[config.mk]
export PLATFORM = ihp-sg13g2
export DESIGN_NAME = compare_result_monitor
export DESIGN_NICKNAME = d
export VERILOG_FILES = /design/src/rtl/compare_result_monitor.sv
export SDC_FILE = /design/constraint.sdc
export NUM_CORES = 1
export LEC_CHECK = 0
export BUFFER_PORTS_ARGS = -buffer_cell sg13g2_buf_4
export CAP_MARGIN = 20
export CORE_MARGIN = 20
export CORE_UTILIZATION = 60
export CTS_CLUSTER_SIZE = 4
export DETAILED_ROUTE_END_ITERATION = 6
export PLACE_DENSITY_LB_ADDON = 0.12
export SKIP_LAST_GASP = 1
export SYNTH_ARGS = -nofsm -noshare
export SYNTH_HDL_FRONTEND = slang
export SYNTH_SLANG_ARGS = --single-unit
[constraint.sdc]
create_clock -name Clock_In -period 3.7 [get_ports Clock_In]
set_input_delay 0.185 -clock Clock_In [delete_from_list [all_inputs] [get_ports Clock_In]]
set_output_delay 0.185 -clock Clock_In [all_outputs]
set_load 0.02 [all_outputs]
[src/rtl/compare_result_monitor.sv]
// Counts gt/eq/lt results from a magnitude comparator, tracks the current run of
// consecutive equal results against a threshold, and latches malformed flag sets.
module compare_result_monitor #(
  parameter int COUNT_WIDTH = 16,
  parameter int RUN_WIDTH   = 8
) (
  input  logic                   Clock_In,
  input  logic                   Reset_In,
  input  logic                   Enable_In,
  input  logic                   Valid_In,
  input  logic                   A_gt_B_In,
  input  logic                   A_eq_B_In,
  input  logic                   A_lt_B_In,
  input  logic                   Clear_In,
  input  logic [RUN_WIDTH-1:0]   Run_Length_In,
  output logic [COUNT_WIDTH-1:0] Gt_Count_Out,
  output logic [COUNT_WIDTH-1:0] Eq_Count_Out,
  output logic [COUNT_WIDTH-1:0] Lt_Count_Out,
  output logic [RUN_WIDTH-1:0]   Eq_Run_Out,
  output logic                   Match_Out,
  output logic                   Error_Out
);

  typedef enum logic [1:0] {
    IDLE  = 2'd0,
    TRACK = 2'd1,
    MATCH = 2'd2,
    FAULT = 2'd3
  } state_t;

  state_t                          state_q, state_d;
  logic [RUN_WIDTH-1:0]            run_q, run_d, run_inc;
  logic                            match_q, error_q;
  logic [2:0]                      flags;
  logic                            legal, accept, take_sample;
  logic [2:0][COUNT_WIDTH-1:0]     cnt_vec;

  // Bit 2 = gt, bit 1 = eq, bit 0 = lt; the counter generate loop uses the same order.
  assign flags = {A_gt_B_In, A_eq_B_In, A_lt_B_In};

  // Only the three one-hot patterns match; X/Z or multi-hot fall to default.
  always_comb begin
    legal = 1'b0;
    case (flags)
      3'b100, 3'b010, 3'b001: legal = 1'b1;
      default:                legal = 1'b0;
    endcase
  end

  assign accept      = Valid_In && Enable_In && !Clear_In && (state_q != FAULT);
  assign take_sample = accept && legal;
  assign run_inc     = (run_q == '1) ? run_q : run_q + 1'b1;

  for (genvar gi = 0; gi < 3; gi++) begin : g_cnt
    logic [COUNT_WIDTH-1:0] cnt_q, cnt_d;

    always_comb begin
      cnt_d = cnt_q;
      if (Clear_In) begin
        cnt_d = '0;
      end else if (take_sample && flags[gi] && (cnt_q != '1)) begin
        cnt_d = cnt_q + 1'b1;
      end
    end

    always_ff @(posedge Clock_In) begin
      if (Reset_In) begin
        cnt_q <= '0;
      end else begin
        cnt_q <= cnt_d;
      end
    end

    assign cnt_vec[gi] = cnt_q;
  end

  always_comb begin
    state_d = state_q;
    run_d   = run_q;
    if (Clear_In) begin
      state_d = IDLE;
      run_d   = '0;
    end else if (accept) begin
      if (!legal) begin
        state_d = FAULT;
      end else if (A_eq_B_In) begin
        run_d = run_inc;
        // Threshold is only consulted here, so a changed Run_Length_In never
        // moves the state on its own.
        if ((Run_Length_In != '0) && (run_inc >= Run_Length_In)) begin
          state_d = MATCH;
        end else if (state_q != MATCH) begin
          state_d = TRACK;
        end
      end else begin
        run_d   = '0;
        state_d = TRACK;
      end
    end
  end

  always_ff @(posedge Clock_In) begin
    if (Reset_In) begin
      state_q <= IDLE;
      run_q   <= '0;
      match_q <= 1'b0;
      error_q <= 1'b0;
    end else begin
      state_q <= state_d;
      run_q   <= run_d;
      match_q <= (state_d == MATCH);
      error_q <= (state_d == FAULT);
    end
  end

  assign Gt_Count_Out = cnt_vec[2];
  assign Eq_Count_Out = cnt_vec[1];
  assign Lt_Count_Out = cnt_vec[0];
  assign Eq_Run_Out   = run_q;
  assign Match_Out    = match_q;
  assign Error_Out    = error_q;

endmodule
[ihp-sg13g2_excerpts/config.mk]
# From ihp-sg13g2/config.mk (excerpt)
# A value set with ?= is a default, which the design's own settings replace.
export DONT_USE_CELLS += \
sg13g2_lgcp_1 \
sg13g2_sighold \
sg13g2_slgcp_1 \
sg13g2_dfrbp_2
export IO_PLACER_V ?= Metal2
export IO_PLACER_H ?= Metal3
export MIN_ROUTING_LAYER    ?= Metal2
export MAX_ROUTING_LAYER    ?= Metal5
[ihp-sg13g2_excerpts/tech.lef]
# From ihp-sg13g2/lef/sg13g2_tech.lef (excerpt)
LAYER Metal2
  TYPE ROUTING ;
  DIRECTION VERTICAL ;
  PITCH 0.48 ;
  WIDTH 0.20 ;
END Metal2
LAYER Metal3
  TYPE ROUTING ;
  DIRECTION HORIZONTAL ;
  PITCH 0.42 ;
  WIDTH 0.20 ;
END Metal3
LAYER Metal4
  TYPE ROUTING ;
  DIRECTION VERTICAL ;
  PITCH 0.48 ;
  WIDTH 0.20 ;
END Metal4
LAYER Metal5
  TYPE ROUTING ;
  DIRECTION HORIZONTAL ;
  PITCH 0.42 ;
  WIDTH 0.20 ;
END Metal5
# From ihp-sg13g2/lef/sg13g2_stdcell.lef (excerpt)
SITE CoreSite
  CLASS CORE ;
  SIZE 0.48 BY 3.78 ;
END CoreSite
[ihp-sg13g2_excerpts/setRC.tcl]
# From ihp-sg13g2/setRC.tcl (excerpt)
# kohm/um and pF/um, for estimates until the routed wires are extracted.
set_layer_rc -layer Metal2 -resistance 2.53519E-03 -capacitance 1.69121E-04
set_layer_rc -layer Metal3 -resistance 1.54329E-03 -capacitance 1.82832E-04
set_layer_rc -layer Metal4 -resistance 6.31424E-04 -capacitance 1.66454E-04
set_layer_rc -layer Metal5 -resistance 6.84051E-04 -capacitance 8.57431E-05
set_wire_rc -signal -resistance 2.07259E-03 -capacitance 1.73072E-04
set_wire_rc -clock -resistance 2.48603E-03 -capacitance 1.44812E-04
[ihp-sg13g2_excerpts/cells.lib]
/* An excerpt, not the whole library; the values are those that the flow read. It holds, for a
   selection of cell families, the type with the most instances after synthesis of run 1. It also
   covers part of the worst setup path after synthesis of run 1. Delay tables are given for some
   arcs of that path, cut to the rows and columns near its slews and loads. Of an arc's conditions,
   only those that set its delay on the path are kept. Other cells, attributes and tables are
   omitted. */
/* ihp-sg13g2/lib/sg13g2_stdcell_typ_1p20V_25C.lib */
library (sg13g2_stdcell_typ_1p20V_25C) {
  delay_model : table_lookup;
  capacitive_load_unit (1,pf);
  leakage_power_unit : "1pW";
  time_unit : "1ns";
  voltage_unit : "1V";
  nom_temperature : 25;
  nom_voltage : 1.2;
  operating_conditions (sg13g2_stdcell_typ_1p20V_25C) {
    process : 1;
    temperature : 25;
    voltage : 1.2;
  }
  lu_table_template (TIMING_DELAY_7x7ds1) {
    variable_1 : input_net_transition;
    variable_2 : total_output_net_capacitance;
  }
  cell (sg13g2_a21oi_1) {
    area : 9.072;
    cell_leakage_power : 114.477;
    pin (Y) {
      direction : "output";
      function : "!((A1*A2)+B1)";
    }
    pin (A1) {
      direction : "input";
      capacitance : 0.00301392;
    }
    pin (A2) {
      direction : "input";
      capacitance : 0.00304949;
    }
    pin (B1) {
      direction : "input";
      capacitance : 0.00287829;
    }
  }
  cell (sg13g2_a221oi_1) {
    area : 14.5152;
    pin (Y) {
      direction : "output";
      function : "!((A1*A2)+(B1*B2)+C1)";
      timing () {
        related_pin : "B1";
        timing_sense : negative_unate;
        timing_type : combinational;
        when : "(A1 * !A2 * B2 * !C1)";
        cell_rise (TIMING_DELAY_7x7ds1) {
          index_1 ("0.0186, 0.0966, 0.174");
          index_2 ("0.001, 0.0234, 0.039");
          values ( \
            "0.0954356, 0.296232, 0.433787", \
            "0.122105, 0.32595, 0.464102", \
            "0.141586, 0.351917, 0.490416" \
          );
        }
      }
    }
    pin (A1) {
      direction : "input";
      capacitance : 0.00296655;
    }
    pin (A2) {
      direction : "input";
      capacitance : 0.00300247;
    }
    pin (B1) {
      direction : "input";
      capacitance : 0.00292453;
    }
    pin (B2) {
      direction : "input";
      capacitance : 0.00302059;
    }
    pin (C1) {
      direction : "input";
      capacitance : 0.0028559;
    }
  }
  cell (sg13g2_and4_1) {
    area : 14.5152;
    pin (X) {
      direction : "output";
      function : "(A*B*C*D)";
      timing () {
        related_pin : "D";
        timing_sense : positive_unate;
        timing_type : combinational;
        cell_rise (TIMING_DELAY_7x7ds1) {
          index_1 ("0.0186, 0.0966, 0.174, 0.3294");
          index_2 ("0.001, 0.0234, 0.039");
          values ( \
            "0.139669, 0.222515, 0.268042", \
            "0.167619, 0.250848, 0.296248", \
            "0.188147, 0.272422, 0.317811", \
            "0.219707, 0.306693, 0.352879" \
          );
        }
      }
    }
    pin (A) {
      direction : "input";
      capacitance : 0.00236977;
    }
    pin (B) {
      direction : "input";
      capacitance : 0.00249579;
    }
    pin (C) {
      direction : "input";
      capacitance : 0.00249119;
    }
    pin (D) {
      direction : "input";
      capacitance : 0.00249915;
    }
  }
  cell (sg13g2_buf_8) {
    area : 23.5872;
    pin (X) {
      direction : "output";
      function : "A";
      timing () {
        related_pin : "A";
        timing_sense : positive_unate;
        timing_type : combinational;
        cell_rise (TIMING_DELAY_7x7ds1) {
          index_1 ("0.0186, 0.0966");
          index_2 ("0.001, 0.1872, 0.312");
          values ( \
            "0.0558704, 0.128711, 0.172578", \
            "0.0936785, 0.167695, 0.211413" \
          );
        }
      }
    }
    pin (A) {
      direction : "input";
      capacitance : 0.00856578;
    }
  }
  cell (sg13g2_dfrbpq_1) {
    area : 48.9888;
    cell_leakage_power : 510.516;
    pin (Q) {
      direction : "output";
      function : "IQ";
      timing () {
        related_pin : "CLK";
        timing_sense : non_unate;
        timing_type : rising_edge;
        cell_rise (TIMING_DELAY_7x7ds1) {
          index_1 ("0.0186, 0.0966");
          index_2 ("0.039, 0.0648, 0.108");
          values ( \
            "0.264872, 0.336742, 0.456284", \
            "0.303134, 0.374646, 0.494267" \
          );
        }
      }
    }
    pin (CLK) {
      direction : "input";
      capacitance : 0.00276968;
    }
    pin (D) {
      direction : "input";
      capacitance : 0.00141962;
    }
    pin (RESET_B) {
      direction : "input";
      capacitance : 0.00508666;
    }
    ff (IQ,IQN) {
      clear : "RESET_B'";
      clocked_on : "CLK";
      next_state : "D";
    }
  }
  cell (sg13g2_nand3_1) {
    area : 9.072;
    cell_leakage_power : 87.1848;
    pin (Y) {
      direction : "output";
      function : "!(A*B*C)";
    }
    pin (A) {
      direction : "input";
      capacitance : 0.00287977;
    }
    pin (B) {
      direction : "input";
      capacitance : 0.00300949;
    }
    pin (C) {
      direction : "input";
      capacitance : 0.00297917;
    }
  }
  cell (sg13g2_nor2_1) {
    area : 7.2576;
    cell_leakage_power : 82.9235;
    pin (Y) {
      direction : "output";
      function : "!(A+B)";
    }
    pin (A) {
      direction : "input";
      capacitance : 0.00304068;
    }
    pin (B) {
      direction : "input";
      capacitance : 0.00291906;
    }
  }
  cell (sg13g2_o21ai_1) {
    area : 9.072;
    pin (Y) {
      direction : "output";
      function : "!((A1+A2)*B1)";
      timing () {
        related_pin : "B1";
        timing_sense : negative_unate;
        timing_type : combinational;
        when : "(!A1 * A2)";
        cell_fall (TIMING_DELAY_7x7ds1) {
          index_1 ("0.0186, 0.0966");
          index_2 ("0.001, 0.0234");
          values ( \
            "0.0305325, 0.125421", \
            "0.0513187, 0.164905" \
          );
        }
      }
    }
    pin (A1) {
      direction : "input";
      capacitance : 0.00337155;
    }
    pin (A2) {
      direction : "input";
      capacitance : 0.0033406;
    }
    pin (B1) {
      direction : "input";
      capacitance : 0.00320963;
    }
  }
  cell (sg13g2_xor2_1) {
    area : 14.5152;
    cell_leakage_power : 184.817;
    pin (X) {
      direction : "output";
      function : "(A^B)";
    }
    pin (A) {
      direction : "input";
      capacitance : 0.00574527;
    }
    pin (B) {
      direction : "input";
      capacitance : 0.00513561;
    }
  }
}
; ---- Cells and area after synthesis of run 1, for the excerpt's cell types
[synth_cell_usage]
columns = cell, count, area_um2
row1 = nor2_1, 62, 450.0
row2 = dfrbpq_1, 60, 2939.3
row3 = a21oi_1, 30, 272.2
row4 = nand3_1, 28, 254.0
row5 = xor2_1, 22, 319.3
row6 = o21ai_1, 20, 181.4
row7 = a221oi_1, 6, 87.1
row8 = and4_1, 5, 72.6
row9 = buf_8, 2, 47.2
row10 = other types (22), 166, 1625.6
row11 = total, 401, 6248.7

; ---- Slew, load and delay along the worst setup path after synthesis of run 1
; No wires, ideal clock.
[synth_launch]
kind = register to register
launch_clock_arrival_ns = 0.0000
[synth_arcs]
columns = cell, pins, edge_in_out, in_slew_ns, output_load_pF, cell_delay_ns
row1 = dfrbpq_1, CLK->Q, rise->rise, 0.0000, 0.0464, 0.2765
row2 = and4_1, D->X, rise->rise, 0.1954, 0.0118, 0.2334
row3 = buf_8, A->X, rise->rise, 0.0740, 0.0300, 0.0942
row4 = nand4_1, D->Y, rise->fall, 0.0308, 0.0116, 0.1716
row5 = a221oi_1, A1->Y, fall->rise, 0.1744, 0.0056, 0.1976
row6 = and4_1, D->X, rise->rise, 0.1402, 0.0033, 0.1878
row7 = o21ai_1, B1->Y, rise->fall, 0.0417, 0.0058, 0.0581
row8 = a221oi_1, B1->Y, fall->rise, 0.0574, 0.0014, 0.1124
[synth_path_end]
t_arrival_ns = 1.3315
required_ns = 3.5615
setup_slack_ns = 2.2300

==> results by stage, run 1 <==
Run:
- The max-capacitance violation count is 0.

STA:
- Adding up every negative setup slack in the final design gives 0 ns.
- The count of final max-slew check failures is 0.
- The number of hold violations in the final report was 0.
- Setup repair after global routing left no endpoint under its margin.
- The max-fanout violation count is 1.
- Across the routed clock network, the largest skew measured is 0.00564 ns.
- The final number of setup-violating endpoints is 0.
- Timing would allow up to 573 MHz.
- Setup slack on the critical path of the routed design comes to 1.95 ns.
- The worst path in the final design needs a cycle of 1.75 ns, including I/O delays and setup.
- For the pin with the worst max-slew slack, the measured transition is 0.444 ns.
- The worst relative slew slack is 82.3%.
- The worst path uses 47.2% of the clock period.

Critical path:
- STA puts the critical path data required time at 3.90 ns.
- The launching element type of the critical path is a flip-flop.
- In this run the worst path has a maximum fanout of 8.
- The worst setup path is captured at a flip-flop.
- The data arrival at the endpoint of the critical path is 1.95 ns.
- The critical setup path kind is reg2reg.

Synthesis:
- After technology mapping, the gate count stands at 401.
- The synthesis warning total is 1.
- The synthesized cell area is 0.00625 mm².
- The average size of a mapped cell is 15.6 µm².
- Synthesis inferred 60 register bits.
- The count of unique library cells instantiated by Yosys is 31.
- The register area share after synthesis is 47.0%.

Placement:
- Counting tap cells, the placed design contains a total of 537 instances.
- After detailed placement, the total cell area comes to 0.00773 mm².
- Summed over all nets, the half-perimeter wirelength after detailed placement is 9890 µm.
- The final weighted congestion in routability-driven placement is 0.514.
- Timing analysis after detailed placement gives a worst setup slack of 2.00 ns.
- In this run the tool buffered the top-level ports with 73 buffer cells.

Floorplan:
- The y dimension of the die is 142 µm.
- The floorplan step defined a die boundary enclosing 0.0202 mm².
- The number of primary I/O pins is 74.
- The placement row count is 26.
- Tap insertion was completed with 0 tapcells.
- The area of the core region is 0.0100 mm².
- The starting density of the core is 62.5%.
- The width of the die is 142 µm.

Detailed routing:
- After detailed routing, the total wire length is 12,500 µm.
- The routed length per placed instance is 22.4 µm.
- After the first detailed-routing iteration, the DRC count stood at 246.
- The count of vias placed by the detailed router is 3,258.
- After detailed routing, the number of vias per cell comes to 5.84.
- The remaining antenna violation count is 0.
- The remaining routing DRC violations is 0.
- The number of detailed-route iterations in the first pass is 4.

Layout:
- The post-route netlist has 16.5% of its cells at a drive strength greater than 1.
- In the final layout, the multi-input gates occupy 0.00306 mm².
- The filler cells instantiated in the layout total 401.
- Leaving out fill and tap cells, the most frequent cells in the layout are sg13g2_buf_4, sg13g2_nor2_1, sg13g2_dfrbpq_1, sg13g2_tiehi, sg13g2_a21oi_1.
- The net count of the finished layout is 572.
- The post-layout utilization of the core is 81.4%.
- Leaving out fill and tap cells, the most frequent cell in the layout is sg13g2_buf_4.
- The antenna diode count is 0.
- After routing the design area is 0.00814 mm².
- After the flow finishes, the layout carries non-filler instances totaling 558.
- The area overhead of the layout relative to synthesis is 30.3%.
- The area occupied by registers is 0.00294 mm².

Power:
- Net switching is 14.9% of the power.
- The worst-case vdd ir drop is 0.00273 V.
- Combinational logic burns 3.1% of the power.
- The total leakage power is 170 nW.
- Sequential cells burn 61.2% of the power.
- The internal power of the cells totals 1.22 mW.
- In this run the power density over the cells is 177 mW/mm².
- In this run the power spent charging and discharging nets is 0.215 mW.
- The clock network is responsible for 35.7% of the overall power.

Clock tree:
- The post-cts hold buffer count is 0.
- The maximum root-to-sink buffer count is 2.
- Clock tree synthesis selected as its root buffer the cell sg13g2_buf_4.
- At the later pin of the worst-skew pair, clock insertion delay measures 0.33 ns.
- CTS saw 60 sinks.
- The clock transition time at the flip-flop clock pins of the worst setup and hold paths is 0.03 ns.
- Buffers added to address setup during post-CTS repair amount to 0.
- TritonCTS built the clock tree.
- Gates resized during post-CTS repair numbered 0.
- Clock tree synthesis inserted a total of 17 buffers.
- CTS built an H-tree with a depth of 4.

GRT:
- The total overflow left after global routing is 0.
- The first global-routing pass estimated 19,700 µm of wire.
- The number of global-route vias before repair is 3,220.
- The number of antenna violations at the first check in global routing is 0.
- Entering global routing, the biggest net connects 17 pins.
- Global routing used 8.70% of the available tracks.

Run status:
- The run finished, with violations left.
- The checks that failed: max-fanout violations.

Min path:
- The min-delay analysis places its worst path in the category in2reg.
## cell type report
class	count	share of cell area, %
clock buffer	17	4.81
clock inverter	4	0.267
inverter	18	1.20
multi-input combinational	307	37.6
sequential	60	36.1
tie	60	5.35
timing repair buffer	92	14.7
## synthesized netlist by cell type (all sizes together)
library cell | number | area [µm²]
a221oi | 6 | 87.1
and3 | 6 | 76.2
nor2 | 62 | 450
o21ai | 20 | 181
dfrbpq | 60 | 2940
xnor2 | 18 | 261
nor4 | 13 | 152
and2 | 10 | 90.7
or4 | 3 | 43.5
nand2 | 22 | 160
and4 | 5 | 72.6
or2 | 4 | 36.3
mux2 | 1 | 18.1
a21o | 5 | 65.3
xor2 | 22 | 319
nand3 | 28 | 254
buf | 15 | 147
nand4 | 11 | 120
a22oi | 2 | 21.7
tiehi | 1 | 7.26
nor3 | 19 | 172
or3 | 3 | 38.1
nor2b | 9 | 81.6
nand2b | 5 | 45.4
inv | 18 | 98.0
nand3b | 3 | 38.1
a21oi | 30 | 272
## per-stage QoR
step                total power [mW]  hold WS, ns
floorplan                      0.913        0.299
global placement               0.930        0.297
detailed placement             0.931        0.301
CTS                             1.45       0.0652
global route                    1.48       0.0493
finish                          1.44       0.0738
## critical path, cell delays in order, from the launching register on
cell,delay [ns]
sg13g2_dfrbpq_1,0.24
sg13g2_and3_1,0.17
sg13g2_nand3_1,0.26
sg13g2_nor4_1,0.46
sg13g2_buf_1,0.24
sg13g2_nor3_1,0.08
sg13g2_xnor2_1,0.11
sg13g2_nor2_1,0.06
## power groups by stage
| stage | clock (mW) | sequential [mW] | combinational, mW |
|---|---|---|---|
| 4_1_cts | 0.523 | 0.880 | 0.0429 |
| 2_1_floorplan | 0 | 0.889 | 0.0241 |
| 3_3_place_gp | 0 | 0.888 | 0.0415 |
| 5_1_grt | 0.551 | 0.879 | 0.0494 |
| 3_5_place_dp | 0 | 0.888 | 0.0426 |
| 6_report | 0.514 | 0.880 | 0.0446 |
## sequential cells by signal, indices dropped and copies added, names as in the netlist
register / count
Match_Out: 1
Error_Out: 1
Gt_Count_Out: 16
Eq_Count_Out: 16
state_q: 2
Eq_Run_Out: 8
Lt_Count_Out: 16
## cell families after synthesis
kind of cell / count (synthesis) / synth area share, %
XOR/XNOR: 40 / 9.29
AND/OR/NAND/NOR: 203 / 29.3
multiplexers: 1 / 0.290
other: 1 / 0.116
buffers and inverters: 33 / 3.92
AO/OA/AOI/OAI: 63 / 10.0
flip-flops: 60 / 47.0
## final timing paths
check | from | end | slack (ns) | cells after the start
min reg2reg | Eq_Count_Out[15]$_SDFFE_PP0P_ | Eq_Count_Out[15]$_SDFFE_PP0P_ | 0.31 | 2
min | Reset_In | state_q[0]$_SDFF_PP0_ | 0.07 | 3
max | Lt_Count_Out[1]$_SDFFE_PP0P_ | Lt_Count_Out[3]$_SDFFE_PP0P_ | 1.95 | 7
max reg2reg | Lt_Count_Out[1]$_SDFFE_PP0P_ | Lt_Count_Out[3]$_SDFFE_PP0P_ | 1.95 | 7
## per-layer routing
metal   track usage [%]  up-vias  wire [µm]
Metal1                -     1694          -
Metal2             23.5     1435       6800
Metal3             12.6      129       5050
Metal4            0.141        0        623
Metal5                0        -          0
(Power assumes the default switching activity.)
==> inputs of run 2 (changes only) <==
Settings changed: ABC_AREA set to 1, CORE_UTILIZATION 60 to 55.
Clock period 3.7 ns to 1.71 ns, I/O delays scaled along.
==> run 2 against run 1 <==
Compared with the run above: the flow finishes with violations (max-fanout violations, negative setup slack); fmax down 4.2%; worst setup slack got worse by 2.1 ns; count of clock-buffer cells in the layout unchanged; first-iteration DRC count is 30% lower; register-to-register slack got worse by 2.1 ns; worst hold slack got worse by 0.045 ns; largest cell class is now flip-flops and latches; highest routed layer is now Metal5.
==> results by stage, run 2 <==
Run status:
- The flow ran to the end, but the final reports show violations.
- The checks that failed: max-fanout violations, negative setup slack.

Detailed routing:
- The via density per instance is 5.19.
- The number of detailed-route iterations in the first pass is 4.
- After detailed routing, the number of remaining DRC violations is 0.
- The detailed-routed wire length on Metal3 is 4560 µm.
- The violation count after the first detailed-route iteration is 172.
- The routed length per placed instance is 19.8 µm.
- The count of vias placed by the detailed router is 3,059.
- For this block, the routed nets add up to 11,700 µm of wire.
- The remaining antenna violation count is 0.
- Wire segments on Metal4 add up to 443 µm in the final route.
- The routed length on Metal2 is 6650 µm.

Floorplan:
- The total area inside the core boundary comes to 0.00991 mm².
- 74 I/O pins were placed.
- The floorplan has 26 rows.
- The width of the die is 141 µm.
- The die covers 0.0200 mm².
- The flow inserted 0 tap cells.
- In this run the vertical extent of the chip is 141 µm.
- For this configuration, the core starts out at a cell density of 57.0%.

Clock tree:
- The H-tree generated during clock tree synthesis spans 4 levels.
- Counting every sink on the clock net gives 60.
- In this run the deepest clock path goes through 2 buffers.
- The clock transition time at the flip-flop clock pins of the worst setup and hold paths is 0.03 ns.
- TritonCTS created 17 clock buffers.
- The tree is rooted in a sg13g2_buf_4.
- The later-pin clock latency in the skew report is 0.33 ns.
- TritonCTS built the clock tree.

Synthesis:
- For this run, the number of Yosys warnings is 1.
- The flip-flop and latch count after synthesis is 60.
- After synthesis, the cell types taking the most area are sg13g2_dfrbpq_1, sg13g2_nor2_1, sg13g2_nand2_1.
- In this run, distinct cell masters in the synthesized netlist total 29.
- By count the netlist is led by sg13g2_nor2_1, sg13g2_dfrbpq_1, sg13g2_nand2_1.
- The largest total area in the synthesized netlist belongs to sg13g2_dfrbpq_1.
- Dividing the synthesized area by the synthesized cell count gives 14.5 µm².
- The cell with the most instances after synthesis is sg13g2_nor2_1.
- The synthesized cell area is 0.00565 mm².
- The portion of synthesized cell area occupied by the leading cell type is 52.1%.
- In the synthesized netlist, the number of instances is 389.
- The register area share after synthesis is 52.1%.
- The leading register cell type out of synthesis is sg13g2_dfrbpq_1.

Critical path:
- The critical setup path kind is reg2reg.
- The number of cells on the worst reg-to-reg path is 18.
- Along the worst path, the maximum fanout reaches 5.
- The cell that appears most often on the critical path is sg13g2_nand2_2.
- In this run the register-to-register setup slack is -0.11 ns.
- On the worst path, the slowest cell contributes a delay of 0.19 ns.
- The endpoint of the worst-slack reg-to-reg timing path is Eq_Count_Out[9]$_SDFFE_PP0P_.
- The required time at the endpoint of the critical path is 1.91 ns.
- The critical path goes through nand3_1 -> nor2_2 -> nand4_1 -> inv_2 -> nand3_1 -> nor2b_2 -> nand2_2 -> nor2b_2 -> nand2_2 -> nor2_2 -> nand2_2 -> nand2_2 -> nand2_2 -> inv_4 -> buf_1 -> nor2_2 -> nor2_1 -> nor3_2.
- Data on the critical path arrives at its endpoint at 2.02 ns.
- STA classifies the critical path startpoint as a flip-flop.
- On the critical path, the stage with the largest delay is an instance of sg13g2_dfrbpq_2.
- The endpoint kind of the worst setup timing path is a flip-flop.
- The worst register-to-register path begins at Eq_Count_Out[0]$_SDFFE_PP0P_.

Power:
- The total leakage power is 171 nW.
- Dividing total power by cell area gives a power density of 387 mW/mm².
- The worst-case vdd ir drop is 0.00376 V.

Placement:
- At the end of routability-driven placement, the weighted congestion stood at 0.495.
- The number of input and output port buffers inserted is 73.
- The HPWL after detailed placement is 8820 µm.
- Before CTS, the worst setup slack after placement is -0.0201 ns.

Layout:
- Fill cells in the final layout number 418.
- The area overhead of the layout relative to synthesis is 42.2%.
- Once layout is complete, the utilization of the core stands at 81.0%.
- The number of antenna diodes in the final layout is 0.
- In the final layout, the share of cells above drive strength 1 is 24.3%.
- The most common cell after layout, fill and taps aside is sg13g2_buf_4.
- The net count reported at finish is 603.
- In the layout the commonest cells are sg13g2_buf_4, sg13g2_nor2_1, sg13g2_tiehi.

STA:
- The final number of setup-violating endpoints is 14.
- The transition time at the pin with the least slew margin is 0.230 ns.
- The clock arrives with 0.00428 ns of skew.
- Setup repair after global routing could not meet its margin everywhere.
- Static timing analysis puts the maximum clock frequency at 549 MHz.
- The number of hold violations in the final report came to 0.
- The max-fanout violation count is 1.
- The worst relative slew slack is 90.8%.
- In the post-route analysis, the smallest setup slack over all paths is -0.113 ns.
- The post-route clock period utilization is 107%.
- The clock period minus worst slack is 1.82 ns.
- The count of final max-slew check failures is 0.

Min path:
- The worst-case hold path end point is state_q[1]$_SDFF_PP0_.
- The path class of the tightest hold or removal check is in2reg.
- The instance count along the most critical hold path is 5.
- The worst hold path begins at A_eq_B_In.

GRT:
- The global-route wire length before repair is 18,100 µm.
- The total overflow left after global routing is 0.
- In the global route stage, overall resource usage came out at 8.02%.
- The number of antenna violations at the first check in global routing is 0.
- The number of global-route vias before repair was 2,928.
- The pin count of the biggest net entering global routing is 17.

Run:
- The max-capacitance violation count is 0.
-- run 2: cell types whose count changed after synthesis, sizes merged, moves of 12 or more --
cell / previous run / this run
xnor2: 18 / 4
nor2: 62 / 74
o21ai: 20 / 5
nor3: 19 / 41
xor2: 22 / 1
inv: 18 / 48
nand3: 28 / 15
nand2: 22 / 68
-- run 2: area by class of cell --
type,count,area (µm²),area share [%]
clock buffer,17,392,4.88
clock inverter,4,21.8,0.271
inverter,48,274,3.41
multi-input combinational,273,2470,30.8
sequential,60,2940,36.7
tie,60,435,5.42
timing repair buffer,127,1490,18.6
-- run 2: routing by layer --
layer | GRT usage [%] | vias up | part of all wire (%)
Metal1 | - | 1633 | -
Metal2 | 22.3 | 1328 | 57
Metal3 | 11.2 | 96 | 39
Metal4 | 0 | 2 | 3.8
Metal5 | 0 | - | 0.26
-- run 2: through the flow --
step                      setup TNS (ns)  power, mW  instance area, µm²  cells  hold WS [ns]
final                             -0.912       3.11                8030    589        0.0287
after global routing               -2.68       3.19                8030    589       0.00949
after CTS                      -0.000909       3.12                7850    580        0.0198
after detailed placement         -0.0243       2.01                7240    536         0.234
after global placement                 0       2.01                7240    536         0.229
after floorplan                        0       1.97                6070    448         0.141
-- run 2: logic make-up (layout without fill, tap and decap cells) --
group | after synthesis | after routing | synth area share [%]
AOI/OAI and AO/OA | 35 | 35 | 5.91
xor gates and xnor gates | 5 | 5 | 1.29
buffers and inverters | 55 | 196 | 5.78
DFF | 60 | 60 | 52.1
other | 1 | 60 | 0.129
and+or+nand+nor | 233 | 233 | 34.8
-- run 2: how the worst max path moves through the flow --
stage	start	endpoint	slack, ns	cells past startpoint
CTS	Eq_Count_Out[2]$_SDFFE_PP0P_	Eq_Count_Out[9]$_SDFFE_PP0P_	-0.0009	17
global placement	Eq_Count_Out[2]$_SDFFE_PP0P_	Eq_Count_Out[5]$_SDFFE_PP0P_	0.11	18
floorplan	Eq_Count_Out[1]$_SDFFE_PP0P_	Eq_Count_Out[5]$_SDFFE_PP0P_	0.11	18
global route	Eq_Count_Out[0]$_SDFFE_PP0P_	Eq_Count_Out[9]$_SDFFE_PP0P_	-0.24	18
finish	Eq_Count_Out[0]$_SDFFE_PP0P_	Eq_Count_Out[9]$_SDFFE_PP0P_	-0.11	18
detailed placement	Eq_Count_Out[2]$_SDFFE_PP0P_	Eq_Count_Out[2]$_SDFFE_PP0P_	-0.02	18
-- run 2: timing repair --
item,in CTS,in global routing
pin swaps,1,9
hold buffers,2,0
setup endpoints to repair,4,22
endpoints found under the hold margin,1,0
resized for setup,0,26
setup buffers,21,13
-- run 2: critical path: cells and delay by family (launching register included) --
kind / cells / cell delay (ns)
AND/OR/NAND/NOR: 15 / 1.30
flip-flops: 1 / 0.19
buffers and inverters: 3 / 0.20
-- run 2: report_power, final --
group	internal, mW	switching [mW]
Combinational	0.0374	0.0576
Clock	0.710	0.402
Sequential	1.90	0.00120
==> inputs of run 3 (changes only) <==
Settings changed: CORE_ASPECT_RATIO set to 2.
==> run 3 against run 2 <==
Compared with the run above: the run still ends with max-fanout violations, negative setup slack unresolved; fmax is 1.2% higher; via count is 1.9% higher; sequential power hardly changed; register-to-register slack better by 0.02 ns; count of clock-buffer cells in the layout stayed put; worst hold slack better by 0.0072 ns; worst setup slack better by 0.021 ns; wire length is 7.8% higher.
==> results by stage, run 3 (synthesis results as in run 2) <==
Layout:
- After routing the design area is 0.00842 mm².
- The library cells used most frequently in the layout, excluding fill and tap cells, are sg13g2_buf_4, sg13g2_nor2_1, sg13g2_tiehi.
- The most common cell after layout, fill and taps aside is sg13g2_buf_4.
- The post-layout utilization of the core is 84.7%.
- The net count reported at finish is 606.
- The area overhead of the layout relative to synthesis is 49.0%.
- Cells with a size suffix above 1 make up 25.8% of the layout.
- The antenna diode count is 0.

GRT:
- The global-route usage over all layers is 8.70%.
- The pin count of the biggest net entering global routing is 17.
- The number of global-route vias before repair is 2,997.
- Global routing finished with a remaining overflow of 0.
- The first global-routing pass estimated 19,400 µm of wire.
- The number of antenna violations at the first check in global routing was 0.

Power:
- Across the VDD grid, the largest voltage drop is 0.00805 V.
- The power per cell area is 467 mW/mm².
- The total leakage power is 164 nW.

Critical path:
- STA classifies the critical path endpoint as a flip-flop.
- The startpoint of the most critical register-to-register path is Eq_Count_Out[1]$_SDFFE_PP0P_.
- The family with the most delay on the worst path is simple AND/OR/NAND/NOR gates.
- The master of the slowest instance on the critical path is sg13g2_dfrbpq_1.
- The launching element type of the critical path is a flip-flop.
- The number of cells on the worst reg-to-reg path is 17.
- Walking the worst path, the cells encountered are nand3_1 -> nor2_2 -> nand4_1 -> inv_2 -> nand3_1 -> nor2b_2 -> nand2_2 -> nor2b_2 -> nand2_2 -> nor2_2 -> nand2_2 -> nand2_2 -> nand2_2 -> buf_2 -> buf_2 -> a21oi_2 -> nor3_2.
- The launching instance or port of the critical path is Eq_Count_Out[1]$_SDFFE_PP0P_.
- The delay of the slowest cell on the worst path is 0.19 ns.
- By instance count, the cell type seen most on the critical path is sg13g2_nand2_2.
- The endpoint of the worst-slack reg-to-reg timing path is Eq_Count_Out[7]$_SDFFE_PP0P_.
- The critical setup path kind is reg2reg.
- Data on the critical path arrives at its endpoint at 1.97 ns.
- In this run the worst path has a maximum fanout of 5.
- The number of buffer and inverter stages on the critical path is 3.
- The required time at the endpoint of the critical path is 1.87 ns.
- The worst reg-to-reg setup slack is -0.09 ns.

Detailed routing:
- The remaining antenna violation count is 0.
- In the routed layout, each cell is associated on average with a via count of 5.26.
- The routed length per placed instance is 21.3 µm.
- For this block, the initial DRC count from the detailed router was 262.
- The number of detailed-route iterations in the first pass is 4.
- The remaining routing DRC violations is 0.
- The routed layout has 3,116 vias.
- Wires add up to 12,600 µm.

STA:
- Counting I/O delays and the setup requirement, the final critical path takes 1.80 ns.
- Across all setup checks in the final design, the least slack found is -0.0923 ns.
- The max-fanout violation count is 1.
- The highest attainable clock frequency is 555 MHz.
- Measured against its own limit, the worst slew margin works out to 90.7%.
- The count of final max-slew check failures came to 0.
- Setup repair after global routing could not meet its margin everywhere.
- Across the routed clock network, the largest skew measured is 0.00464 ns.
- Setup violations remaining at the end of the flow were counted as 12.
- The transition time at the pin with the least slew margin is 0.233 ns.
- Dividing the final minimum period by the clock period gives 105%.
- The number of hold violations in the final report is 0.

Run status:
- The final reports fail on max-fanout violations, negative setup slack.
- The flow ran to the end, but the final reports show violations.

Floorplan:
- The die covers 0.0205 mm².
- The design received a total of 0 well taps at floorplan.
- The y dimension of the die is 183 µm.
- The floorplan step set the die width to 112 µm.
- Row generation in the floorplan step produced 37 rows.
- The number of primary I/O pins is 74.
- The total area inside the core boundary comes to 0.00994 mm².
- The starting density of the core is 56.8%.

Clock tree:
- The buffer type at the clock tree root is sg13g2_buf_8.
- The maximum level of the CTS H-tree is 4.
- After clock tree synthesis, the clock-pin slew on the worst setup and hold paths is 0.03 ns.
- Buffers inserted during clock tree synthesis total 17.
- TritonCTS built the clock tree.
- The later pin in the worst-skew pair is clocked with a latency of 0.29 ns.
- The number of sinks handled by clock tree synthesis is 60.
- The clock passes through at most 2 buffers.

Placement:
- At the end of routability-driven placement, the weighted congestion stood at 0.514.
- The number of input and output port buffers inserted is 73.
- OpenSTA, run right after detailed placement, puts the worst setup slack at -0.0105 ns.
- The placed instances occupy a cell area of 0.00723 mm².
- The HPWL after detailed placement is 9170 µm.

Min path:
- For hold timing, the worst endpoint is state_q[0]$_SDFF_PP0_.
- The worst min-delay path class is in2reg.
- The instance count along the most critical hold path is 4.
- In this run the most critical hold path is launched from Clear_In.

Run:
- The max-capacitance violation count is 0.
[run 3: cell count changes in the layout (fill, tap and decap cells not counted), moves of 2 or more]
cell and change:
sg13g2_buf_2 +3, sg13g2_buf_1 +2, sg13g2_inv_1 -2, sg13g2_buf_16 +16, sg13g2_inv_2 +2, sg13g2_buf_8 -16, sg13g2_nand2_1 -3, sg13g2_nor2b_1 -2
sg13g2_nand2_2 +3, sg13g2_nor2b_2 +2
[run 3: per-layer routing]
| metal | routed length, µm | vias to the layer above | GRT usage, % |
|---|---|---|---|
| Metal1 | - | 1641 | - |
| Metal2 | 7600 | 1378 | 25.5 |
| Metal4 | 551 | 0 | 0.517 |
| Metal5 | 0 | - | 0 |
| Metal3 | 4450 | 97 | 10.7 |
[run 3: tightest hold or removal path: stages]
cell            delay (ns)
sg13g2_buf_4          0.08
sg13g2_a21oi_1        0.05
sg13g2_nand2_2        0.05
sg13g2_nor2_1         0.03
[run 3: repair_timing]
item                                   in CTS  in global routing
gates resized for setup                     4                 33
pin swaps                                   3                 12
hold buffers                                1                  0
setup buffers                              26                 14
endpoints found under the hold margin       1                  0
setup endpoints to repair                  10                 30
[run 3: report_power, final]
part | switching [mW] | internal, mW | total [mW]
clock network | 0.524 | 1.40 | 1.93
logic | 0.0606 | 0.0361 | 0.0968
registers | 0.00107 | 1.91 | 1.91
total | 0.586 | 3.34 | 3.93
[run 3: how the worst max path moves through the flow]
stage | depth (start not counted) | to
2_1_floorplan | 18 | Eq_Count_Out[5]$_SDFFE_PP0P_
3_3_place_gp | 18 | Eq_Count_Out[2]$_SDFFE_PP0P_
3_5_place_dp | 18 | Eq_Count_Out[5]$_SDFFE_PP0P_
4_1_cts | 18 | Eq_Count_Out[5]$_SDFFE_PP0P_
5_1_grt | 17 | Eq_Count_Out[7]$_SDFFE_PP0P_
6_report | 17 | Eq_Count_Out[7]$_SDFFE_PP0P_
[run 3: area by class of cell]
cell class | count | area [µm²]
clock buffer | 17 | 749
clock inverter | 4 | 21.8
fill | 379 | 1520
inverter | 48 | 278
multi-input combinational | 273 | 2490
sequential | 60 | 2940
tie | 60 | 435
timing repair buffer | 130 | 1500
[run 3: stage by stage]
stage / total power [mW] / std cells / hold WS (ns) / TNS [ns]
after floorplan: 1.97 / 448 / 0.141 / 0
after global placement: 2.01 / 535 / 0.237 / 0
after detailed placement: 2.01 / 535 / 0.228 / -0.0105
after CTS: 3.94 / 583 / 0.0431 / 0
after global routing: 4.01 / 592 / 0.0388 / -2.40
final: 3.93 / 592 / 0.0359 / -0.418
